### config.mk
export PLATFORM = ihp-sg13g2
export DESIGN_NAME = priority_encoder_seq
export DESIGN_NICKNAME = d
export VERILOG_FILES = /design/src/rtl/prio_enc_pkg.sv /design/src/rtl/prio_enc_n.sv /design/src/rtl/priority_encoder_seq.sv
export SDC_FILE = /design/constraint.sdc
export NUM_CORES = 1
export LEC_CHECK = 0
export BUFFER_PORTS_ARGS = -buffer_cell sg13g2_buf_2
export CAP_MARGIN = 10
export CORE_MARGIN = 24
export CORE_UTILIZATION = 51
export DETAILED_ROUTE_END_ITERATION = 8
export GPL_ROUTABILITY_DRIVEN = 1
export PLACE_DENSITY = 0.8
export SYNTH_ARGS = -nofsm -noshare
export SYNTH_HDL_FRONTEND = slang
export SYNTH_SLANG_ARGS = --single-unit
### constraint.sdc
create_clock -name clk -period 1.8 [get_ports clk]
set_input_delay 0.36 -clock clk [delete_from_list [all_inputs] [get_ports clk]]
set_output_delay 0.36 -clock clk [all_outputs]
set_load 0.02 [all_outputs]
### src/rtl/prio_enc_pkg.sv
// Shared types and helpers for the sequential priority encoder.
// Holds size defaults, the FSM state type and a popcount helper.
package prio_enc_pkg;

   localparam int N_DEF = 8;
   localparam int W_DEF = $clog2(N_DEF);
   localparam int MAXN  = 256;

   typedef enum logic {
      IDLE    = 1'b0,
      PRESENT = 1'b1
   } state_t;

   function automatic logic [15:0] popcount(input logic [MAXN-1:0] v);
      logic [15:0] c;
      c = '0;
      for (int i = 0; i < MAXN; i++) begin
         c = c + 16'(v[i]);
      end
      return c;
   endfunction

endpackage

### src/rtl/prio_enc_n.sv
// Combinational lowest-set-bit encoder.
// o_idx is the lowest set index; o_found flags a non-zero vector.
module prio_enc_n
   import prio_enc_pkg::*;
#(
   parameter int N = N_DEF,
   parameter int W = W_DEF
) (
   input  logic [N-1:0] i_vec,
   output logic         o_found,
   output logic [W-1:0] o_idx
);

   always_comb begin
      o_found = |i_vec;
      o_idx   = '0;
      // Descending scan so the lowest set bit is written last.
      for (int i = N - 1; i >= 0; i--) begin
         if (i_vec[i]) begin
            o_idx = W'(i);
         end
      end
   end

endmodule

### src/rtl/priority_encoder_seq.sv
// Sequential priority encoder: accumulates request pulses and issues
// one binary index per valid/ready handshake, lowest index first.
module priority_encoder_seq
   import prio_enc_pkg::*;
#(
   parameter int N = N_DEF,
   parameter int W = $clog2(N)
) (
   input  logic         clk,
   input  logic         rst,
   input  logic         en,
   input  logic [N-1:0] req,
   input  logic         clr,
   input  logic         out_ready,
   output logic         out_valid,
   output logic [W-1:0] out_idx,
   output logic [N-1:0] pending,
   output logic [W:0]   pend_cnt,
   output logic         dup
);

   state_t          r_state;
   state_t          w_state_nxt;
   logic [N-1:0]    r_pend;
   logic [N-1:0]    w_pend_nxt;
   logic [N-1:0]    w_served;
   logic [N-1:0]    w_new;
   logic [N-1:0]    w_dup_hit;
   logic [W-1:0]    r_idx;
   logic [W-1:0]    w_sel;
   logic [W:0]      r_cnt;
   logic            r_dup;
   logic            w_found;
   logic            w_load;
   logic [MAXN-1:0] w_pad;

   always_comb begin
      w_served = '0;
      if (r_state == PRESENT && out_ready) begin
         w_served[r_idx] = 1'b1;
      end
   end

   assign w_new      = req & {N{en}};
   assign w_pend_nxt = (r_pend & ~w_served) | w_new;
   // A bit served this edge and re-requested is a fresh issue.
   assign w_dup_hit  = w_new & r_pend & ~w_served;

   prio_enc_n #(
      .N (N),
      .W (W)
   ) u_enc (
      .i_vec   (w_pend_nxt),
      .o_found (w_found),
      .o_idx   (w_sel)
   );

   always_comb begin
      w_pad           = '0;
      w_pad[N-1:0]    = w_pend_nxt;
   end

   always_ff @(posedge clk or posedge rst) begin
      if (rst) begin
         r_state <= IDLE;
      end else begin
         r_state <= w_state_nxt;
      end
   end

   always_comb begin
      w_state_nxt = r_state;
      w_load      = 1'b0;
      unique case (r_state)
         IDLE: begin
            if (w_found) begin
               w_load      = 1'b1;
               w_state_nxt = PRESENT;
            end
         end
         PRESENT: begin
            // No preemption: the presented index holds until consumed.
            if (out_ready) begin
               if (w_found) begin
                  w_load = 1'b1;
               end else begin
                  w_state_nxt = IDLE;
               end
            end
         end
      endcase
   end

   always_ff @(posedge clk or posedge rst) begin
      if (rst) begin
         r_pend <= '0;
         r_idx  <= '0;
         r_cnt  <= '0;
         r_dup  <= 1'b0;
      end else begin
         r_pend <= w_pend_nxt;
         r_cnt  <= (W+1)'(popcount(w_pad));
         if (w_load) begin
            r_idx <= w_sel;
         end
         if (|w_dup_hit) begin
            r_dup <= 1'b1;
         end else if (clr) begin
            r_dup <= 1'b0;
         end
      end
   end

   assign out_valid = (r_state == PRESENT);
   assign out_idx   = r_idx;
   assign pending   = r_pend;
   assign pend_cnt  = r_cnt;
   assign dup       = r_dup;

endmodule

==> reports/qor.csv, run 1 <==
stage;metric;value;unit
power;p_int;0.917;mW
floorplanning;initial_utilization;0.560;
grt;track_usage;0.0650;
layout;fillers;234;
critical_path;r2r_start;out_idx[2];
detailed_routing;drcViolationCount;0;
clocking;htree_levels;2;
logic_synthesis;synth_cell_types;29;
grt;grt_start_max_net_pins;9;
layout;nNetsFinal;281;
power;p_switching;0.435;mW
sta;hold_viol_final;0;
critical_path;worstPathRequired;1.86;ns
layout;drive_gt1_frac;0.178;
logic_synthesis;synth-seq-area-share;0.330;
floorplanning;pin_count;30;
logic_synthesis;synth-seq-cells;17;
power;p_leak;98.4;nW
critical_path;cpLargestDelayFamily;simple AND/OR/NAND/NOR gates;
detailed_routing;drtIter0Drc;285;
layout;area_growth;25.8;%
critical_path;critPathMaxStageDelay;0.20;ns
detailed_routing;wl_per_cell;24.7;um
critical_path;critical_path_depth;13;
layout;layout_commonest_cell;buf_1;
place;dp_hpwl;5290;um
logic_synthesis;postSynthCellCount;190;
critical_path;r2r_end;pend_cnt[2];
clocking;clockRootBuffer;buf_4;
power;p_clk_frac;0.151;
power;peakVddDrop;0.00318;V
critical_path;worstPathCellList;buf_2 > nand3b_1 > buf_2 > o21ai_1 > and2_2 > buf_1 > o21ai_1 > buf_2 > nand4_1 > nand4_1 > o21ai_1 > xnor2_1 > o21ai_1;
power;seq_power_share;0.462;
layout;layout_common_cells;45 x buf_1, 35 x buf_2, 19 x inv_1, 19 x a21oi_1, 19 x o21ai_1;
critical_path;slowest_stage;o21ai_1;
grt;first_global_vias;1643;
clocking;cts_inserted_buffers;5;
critical_path;start_kind;input pin;
critical_path;endpoint_kind;register;
layout;final_util;0.704;
clocking;cts_tree;done;
hold_path;min_from;dup;
floorplanning;rows;17;
logic_synthesis;synth.yosys.warnings;1;
critical_path;r2r_setup_slack;0.02;ns
detailed_routing;viasPerCell;6.77;
sta;period_needed;1.79;ns
sta;slew_headroom;0.868;
place;port_buffers;29;
logic_synthesis;syn_area;2520;um2
hold_path;worstHoldPathCells;2;
sta;post-route-period-util;0.995;
logic_synthesis;syn_nets;203;
sta;setup_viol;0;
hold_path;worstHoldEndpoint;dup;
sta;tns;0;ns
sta;worst_pin_slew;0.331;ns
hold_path;min_path_type;register to register;
power;p_per_area;426;nW/um2
power;combPwrFrac;0.387;
critical_path;crit_buf_inv;4;
critical_path;cpMostUsedCell;o21ai_1;
sta;clock_skew;0.00389;ns
critical_path;crit_fanout;8;
logic_synthesis;avgSynthCellArea;13.3;um2
critical_path;crit_type;input pin to register;
grt;grt_pass1_wl;10200;um
clocking;clk_pin_slew;0.04;ns
floorplanning;core;4500;um2
detailed_routing;routed-via-count;1821;
floorplanning;die_w;118;um
job;drv_cap;0;
sta;finalMaxSlewViolations;0;
clocking;clk_path_buf_depth;2;
sta;drv_fanout;0;
floorplanning;chipHeight;118;um
critical_path;arrival;1.85;ns
clocking;cts_sinks;17;
detailed_routing;ant_nets;0;
floorplanning;taps;0;
detailed_routing;totalWireLength;6640;um
layout;diodes;0;
run_status;status;finished, final reports clean;
critical_path;reg2reg_depth;12;
place;gp_congestion;0.524;
clocking;clock_latency;0.19;ns
grt;overflow;0;
detailed_routing;first_pass_iters;4;
grt;antenna_found_initial;0;
floorplanning;die_area;14000;um2
power;switching_share;0.322;
sta;fmax;558;MHz
sta;rsz0062_at_grt;true;
==> timing repair <==
action / in CTS / in global routing
hold buffers: 0 / 0
endpoints found under the setup margin: 1 / 3
setup buffers: 0 / 9
pin swaps: 2 / 7
resized for setup: 0 / 6
==> layer usage <==
layer / share of wire / GRT usage / routed length [um]
Metal2: 0.54 / 0.184 / 3600
Metal3: 0.38 / 0.0847 / 2510
Metal4: 0.075 / 0.00367 / 495
Metal5: 0.0042 / 0 / 28
==> area by class of cell <==
| cell class | count | area [um2] | share of cell area |
|---|---|---|---|
| Clock buffer | 5 | 72.6 | 0.0229 |
| Clock inverter | 3 | 16.3 | 0.00515 |
| Sequential cell | 17 | 838 | 0.264 |
| Timing Repair Buffer | 80 | 644 | 0.203 |
| Inverter | 17 | 94.3 | 0.0297 |
| Multi-Input combinational cell | 147 | 1510 | 0.475 |
==> state kept, by name, summed over array words and instances, names as in the netlist <==
register	count
dup	1
out_idx	3
pending	8
pend_cnt	4
out_valid	1
==> tightest hold or removal path, stage by stage (launching register included) <==
cell and delay, ns:
dfrbpq_1 0.18, nand2b_1 0.04, o21ai_1 0.05
==> per-stage QoR <==
step                      cell area (um2)  instances  setup slack, ns  hold WS, ns  power (mW)
after global placement               3000        252          -0.0658        0.285        1.11
after global routing                 3170        269          -0.0686        0.331        1.43
after CTS                            3090        260          0.00756        0.313        1.34
after detailed placement             3000        252           -0.178        0.301        1.13
final                                3170        269          0.00847        0.308        1.35
after floorplan                      2520        190           0.0895        0.326       0.945
==> synth_stat cells, drive strengths merged <==
library cell / instances / area (um2)
nand3b: 4 / 50.8
xnor2: 6 / 87.1
dfrbpq: 17 / 833
xor2: 1 / 14.5
nand2: 11 / 79.8
a221oi: 10 / 145
nand2b: 5 / 45.4
a22oi: 9 / 97.6
nor2: 10 / 72.6
nand3: 11 / 99.8
buf: 9 / 92.5
nor3: 6 / 61.7
and2: 10 / 90.7
a21oi: 20 / 187
inv: 17 / 94.3
o21ai: 19 / 172
nor2b: 2 / 18.1
a21o: 6 / 76.2
nand4: 7 / 76.2
and3: 2 / 25.4
nor4: 2 / 21.8
and4: 2 / 29.0
or3: 4 / 50.8
==> power groups by stage <==
stage | logic [mW] | clock network, mW | registers [mW]
2_1_floorplan | 0.283 | 0 | 0.662
6_report | 0.523 | 0.204 | 0.625
5_1_grt | 0.574 | 0.227 | 0.630
3_5_place_dp | 0.503 | 0 | 0.628
4_1_cts | 0.508 | 0.208 | 0.623
3_3_place_gp | 0.485 | 0 | 0.624
==> worst max path at each step <==
stage	start	slack, ns	endpoint
floorplan	out_ready	0.09	pend_cnt[2]
global placement	out_ready	-0.07	pend_cnt[2]
detailed placement	out_ready	-0.18	pend_cnt[2]
CTS	out_valid	0.008	pend_cnt[2]
global route	out_idx[2]	-0.07	pend_cnt[2]
finish	out_ready	0.008	pend_cnt[2]
==> logic make-up after synthesis <==
logic type,share of synthesized area
AO/OA/AOI/OAI,0.269
XOR/XNOR,0.0403
buffers and inverters,0.0741
flip-flops,0.330
AND/OR/NAND/NOR,0.286
(Power assumes the default switching activity.)
==> inputs of run 2 (changes only) <==
--- a/config.mk
+++ b/config.mk
@@ -12,6 +12,7 @@
 export DETAILED_ROUTE_END_ITERATION = 8
 export GPL_ROUTABILITY_DRIVEN = 1
 export PLACE_DENSITY = 0.8
+export REMOVE_ABC_BUFFERS = 1
 export SYNTH_ARGS = -nofsm -noshare
 export SYNTH_HDL_FRONTEND = slang
 export SYNTH_SLANG_ARGS = --single-unit
==> run 2 against run 1 <==
Setup slack better by 0.0022 ns. Clock skew about the same. Non-clock buffer count up 11.
==> reports/qor.csv, run 2 (same netlist as run 1, synthesis figures left out) <==
stage;metric;value;unit
power;peakVddDrop;0.00395;V
power;p_leak;97.3;nW
critical_path;worstPathRequired;1.86;ns
hold_path;min_path_type;register to register;
layout;final_util;0.730;
place;placed_area;3090;um2
critical_path;crit_type;input pin to register;
clocking;clock_latency;0.19;ns
floorplanning;pin_count;30;
floorplanning;taps;0;
detailed_routing;metal4WireLength;865;um
layout;largest_register_ff_count;8;
detailed_routing;ant_nets;0;
layout;area_growth;30.4;%
sta;period_needed;1.79;ns
grt;grt_pass1_wl;10800;um
sta;drv_fanout;0;
clocking;cts_sinks;17;
clocking;clk_pin_slew;0.04;ns
sta;rsz0062_at_grt;true;
layout;fillers;211;
floorplanning;core;4500;um2
sta;fmax;559;MHz
grt;overflow;0;
clocking;cts_inserted_buffers;5;
detailed_routing;routed-via-count;1892;
detailed_routing;totalWireLength;6950;um
sta;worst_pin_slew;0.278;ns
sta;post-route-period-util;0.994;
grt;track_usage;0.0680;
sta;clock_skew;0.00370;ns
layout;layout_commonest_cell;buf_1;
floorplanning;rows;17;
critical_path;slowest_stage;nand4_1;
critical_path;worstPathCellList;buf_16 > buf_1 > nand3b_1 > buf_1 > buf_1 > o21ai_1 > buf_1 > nand4_1 > nor2_1 > a22oi_1 > a221oi_1 > a21o_1 > a221oi_1 > o21ai_1;
critical_path;cpMostUsedCell;buf_1;
floorplanning;die_area;14000;um2
clocking;ctsHoldBuffers;0;
detailed_routing;first_pass_iters;4;
critical_path;critPathMaxStageDelay;0.25;ns
sta;setup_viol;0;
sta;hold_viol_final;0;
grt;antenna_found_initial;0;
clocking;clk_path_buf_depth;2;
detailed_routing;drtIter0Drc;227;
detailed_routing;wl_metal3;2850;um
place;dp_hpwl;5450;um
clocking;cts_tree;done;
grt;grt_start_max_net_pins;9;
detailed_routing;drcViolationCount;0;
power;power;1.35;mW
critical_path;arrival;1.85;ns
sta;slew_headroom;0.889;
critical_path;r2r_setup_slack;0.06;ns
layout;nNetsFinal;292;
critical_path;crit_fanout;4;
layout;stdcell_area;3290;um2
clocking;clockRootBuffer;buf_4;
floorplanning;die_w;118;um
power;p_per_area;412;nW/um2
job;drv_cap;0;
place;gp_congestion;0.547;
place;port_buffers;29;
detailed_routing;wl_metal2;3240;um
critical_path;endpoint_kind;register;
floorplanning;chipHeight;118;um
critical_path;start_kind;input pin;
layout;layout_common_cells;54 x buf_1, 36 x buf_2, 19 x inv_1, 19 x a21oi_1, 19 x o21ai_1;
layout;diodes;0;
run_status;status;finished, final reports clean;
floorplanning;initial_utilization;0.560;
detailed_routing;wl_per_cell;24.8;um
sta;finalMaxSlewViolations;0;
grt;first_global_vias;1768;
detailed_routing;viasPerCell;6.76;
layout;drive_gt1_frac;0.171;
clocking;htree_levels;2;
## run 2: cell count changes in the layout (fill, tap and decap cells not counted), sizes merged
cell / previous run / this run
buf: 85 / 96
## run 2: path summary, 6_finish.rpt
check | end | from | depth (start not counted)
worst max-delay path | pend_cnt[2] | out_ready | 14
worst min-delay path | dup | dup | 2
worst max register to register | pend_cnt[2] | out_idx[2] | 12
worst min register to register | dup | dup | 2
max in group asynchronous | pending[4] | rst | 3
min in group asynchronous | pending[7] | rst | 2
## run 2: final cells by class
class                   instances  area (um2)  share of cell area
clock inverters                 3        16.3             0.00497
clock buffers                   5        72.6              0.0221
inverters                      17        94.3              0.0287
repair buffers                 91         764               0.232
flip-flops and latches         17         836               0.254
multi-input cells             147        1500               0.458
## run 2: timing repair
item | in CTS | in global routing
setup buffers | 0 | 8
resized for setup | 0 | 10
hold endpoints to repair | 0 | 0
setup endpoints to repair | 0 | 3
## run 2: critical path: cells and delay by family
family / cells / cell delay (ns)
buf+inv: 5 / 0.40
simple gates: 3 / 0.55
compound gates: 6 / 0.54
## run 2: routing by layer
layer	global-route usage	vias to the layer above	share of wire
Metal5	0	-	0
Metal4	0.00468	0	0.12
Metal3	0.102	146	0.41
Metal2	0.175	857	0.47
Metal1	-	889	-
## run 2: report_power, final
part | total [mW] | internal [mW] | switching, mW
clock | 0.199 | 0.107 | 0.0922
sequential | 0.620 | 0.591 | 0.0284
combinational | 0.534 | 0.225 | 0.309
total | 1.35 | 0.924 | 0.430
## run 2: per-stage QoR
step                      worst slack (ns)  instances  TNS, ns  hold WS [ns]
after floorplan                     -0.234        181   -0.574         0.326
after global placement             -0.0738        264   -0.118         0.281
after detailed placement            -0.141        264   -0.332         0.287
after CTS                           0.0198        272        0         0.299
after global routing                -0.108        280   -0.208         0.312
final                               0.0107        280        0         0.300
==> inputs of run 3 (changes only) <==
==> constraint.sdc (replaced) <==
create_clock -name clk -period 1.8 [get_ports clk]
set_input_delay 0.09 -clock clk [delete_from_list [all_inputs] [get_ports clk]]
set_output_delay 0.09 -clock clk [all_outputs]
set_load 0.02 [all_outputs]
==> run 3 against run 2 <==
Flip-flop and latch count unchanged. Highest routed layer unchanged. Non-clock buffer count is 24 lower. Worst hold slack worse by 0.21 ns. Count of clock-buffer cells in the layout unchanged. Sequential share of layout area grew 1.6 points. Die area unchanged. Critical path type is now register to register. Total power down 1.4%. Cell count fell by 8.6%. Combinational power fell by 4.7%. Register-to-register slack got worse by 0.04 ns. Global-route usage down 0.26 points.
==> reports/qor.csv, run 3 (same netlist as run 1, synthesis figures left out) <==
stage;metric;value;unit
sta;finalMaxSlewViolations;0;
layout;diodes;0;
sta;tns;0;ns
clocking;cts_tree;done;
critical_path;crit_fanout;8;
layout;area_growth;22.6;%
sta;post-route-period-util;0.991;
power;combPwrFrac;0.381;
grt;antenna_found_initial;0;
hold_path;min_path_type;input pin to register;
layout;stdcell_area;3090;um2
floorplanning;rows;17;
place;dp_hpwl;5180;um
floorplanning;chipHeight;118;um
sta;finalWorstSetupSlack;0.0163;ns
floorplanning;pin_count;30;
critical_path;reg2reg_depth;11;
critical_path;arrival;1.84;ns
grt;grt_start_max_net_pins;9;
layout;largest_register_ff_count;8;
detailed_routing;wl_per_cell;26.1;um
power;seq_power_share;0.465;
power;p_per_area;431;nW/um2
power;power;1.33;mW
detailed_routing;drcViolationCount;0;
sta;fmax;561;MHz
power;peakVddDrop;0.00296;V
detailed_routing;first_pass_iters;4;
job;drv_cap;0;
detailed_routing;drtIter0Drc;172;
critical_path;start_kind;register;
critical_path;crit_type;register to register;
clocking;clock_latency;0.19;ns
floorplanning;initial_utilization;0.560;
sta;holdWs;0.0897;ns
sta;period_needed;1.78;ns
clocking;ctsHoldBuffers;0;
place;gp_congestion;0.534;
run_status;status;finished, final reports clean;
sta;hold_viol_final;0;
hold_path;worstHoldPathCells;3;
power;p_int;0.900;mW
layout;nNetsFinal;268;
place;port_buffers;29;
detailed_routing;totalWireLength;6670;um
sta;setup_viol;0;
power;p_leak;101;nW
detailed_routing;viasPerCell;6.93;
layout;drive_gt1_frac;0.199;
clocking;cts_sinks;17;
power;p_clk_frac;0.154;
critical_path;worstPathRequired;1.86;ns
sta;drv_fanout;0;
detailed_routing;routed-via-count;1774;
sta;rsz0062_at_grt;true;
clocking;clockRootBuffer;buf_4;
floorplanning;die_w;118;um
detailed_routing;ant_nets;0;
layout;layout_commonest_cell;buf_2;
clocking;cts_inserted_buffers;5;
grt;grt_pass1_wl;10300;um
floorplanning;die_area;14000;um2
grt;overflow;0;
clocking;clk_pin_slew;0.04;ns
grt;first_global_vias;1586;
grt;track_usage;0.0654;
sta;clock_skew;0.00634;ns
clocking;clk_path_buf_depth;2;
power;p_switching;0.433;mW
clocking;htree_levels;2;
sta;worst_pin_slew;0.311;ns
floorplanning;taps;0;
sta;slew_headroom;0.876;
floorplanning;core;4500;um2
power;switching_share;0.325;
layout;layout_common_cells;36 x buf_2, 30 x buf_1, 19 x o21ai_1, 18 x a21oi_1, 17 x inv_1;
place;placed_area;2860;um2
place;post-place-ws;-0.0235;ns
critical_path;endpoint_kind;register;
-- run 3: cell types whose count changed in the layout (fill, tap and decap cells not counted) --
cell,delta
buf_16,-1
inv_2,+2
a21oi_1,-1
inv_1,-2
a21oi_2,+1
buf_1,-24
buf_4,+1
-- run 3: layout make-up --
cell class | instances | area (um2)
inverter | 17 | 98.0
fill | 247 | 1410
sequential | 17 | 836
clock inverter | 3 | 16.3
timing repair buffer | 67 | 559
multi-input combinational | 147 | 1510
clock buffer | 5 | 72.6
-- run 3: layer usage --
layer	up-vias	track usage	wire length, um
Metal5	-	0	0
Metal4	0	0.00334	619
Metal3	108	0.0940	2730
Metal2	827	0.174	3320
Metal1	839	-	-
-- run 3: path summary, 6_finish.rpt --
path	startpoint	to	slack (ns)
setup / recovery	out_idx[0]	pend_cnt[2]	0.02
hold / removal	clr	dup	0.09
setup reg to reg	out_idx[0]	pend_cnt[2]	0.02
hold reg to reg	dup	dup	0.30
max in group asynchronous	rst	pending[0]	1.29
min in group asynchronous	rst	pending[6]	0.21
-- run 3: critical path, stage by stage, from the launching register on --
cell and delay [ns]:
dfrbpq_1 0.24, buf_2 0.16, buf_1 0.12, nand3b_1 0.09, a21o_1 0.08, nand3_1 0.18
and2_1 0.18, nand2_1 0.06, nand4_1 0.16, o21ai_1 0.18, xnor2_1 0.11, o21ai_1 0.09
-- run 3: timing repair --
item | CTS | global route
resized for setup | 0 | 10
setup endpoints to repair | 1 | 3
setup buffers | 2 | 14
hold endpoints to repair | 0 | 0
pin swaps | 1 | 10
-- run 3: stage by stage --
stage | utilization | std cells
after floorplan | - | 181
final | 0.687 | 256
after global placement | 0.634 | 232
after CTS | 0.659 | 242
after global routing | 0.687 | 256
after detailed placement | 0.634 | 232
-- run 3: power by group through the flow --
| stage | Sequential (mW) | Clock [mW] | Combinational (mW) |
|---|---|---|---|
| finish | 0.620 | 0.205 | 0.509 |
| global route | 0.627 | 0.228 | 0.553 |
| CTS | 0.620 | 0.207 | 0.477 |
| detailed placement | 0.624 | 0 | 0.472 |
| global placement | 0.620 | 0 | 0.455 |
| floorplan | 0.671 | 0 | 0.256 |
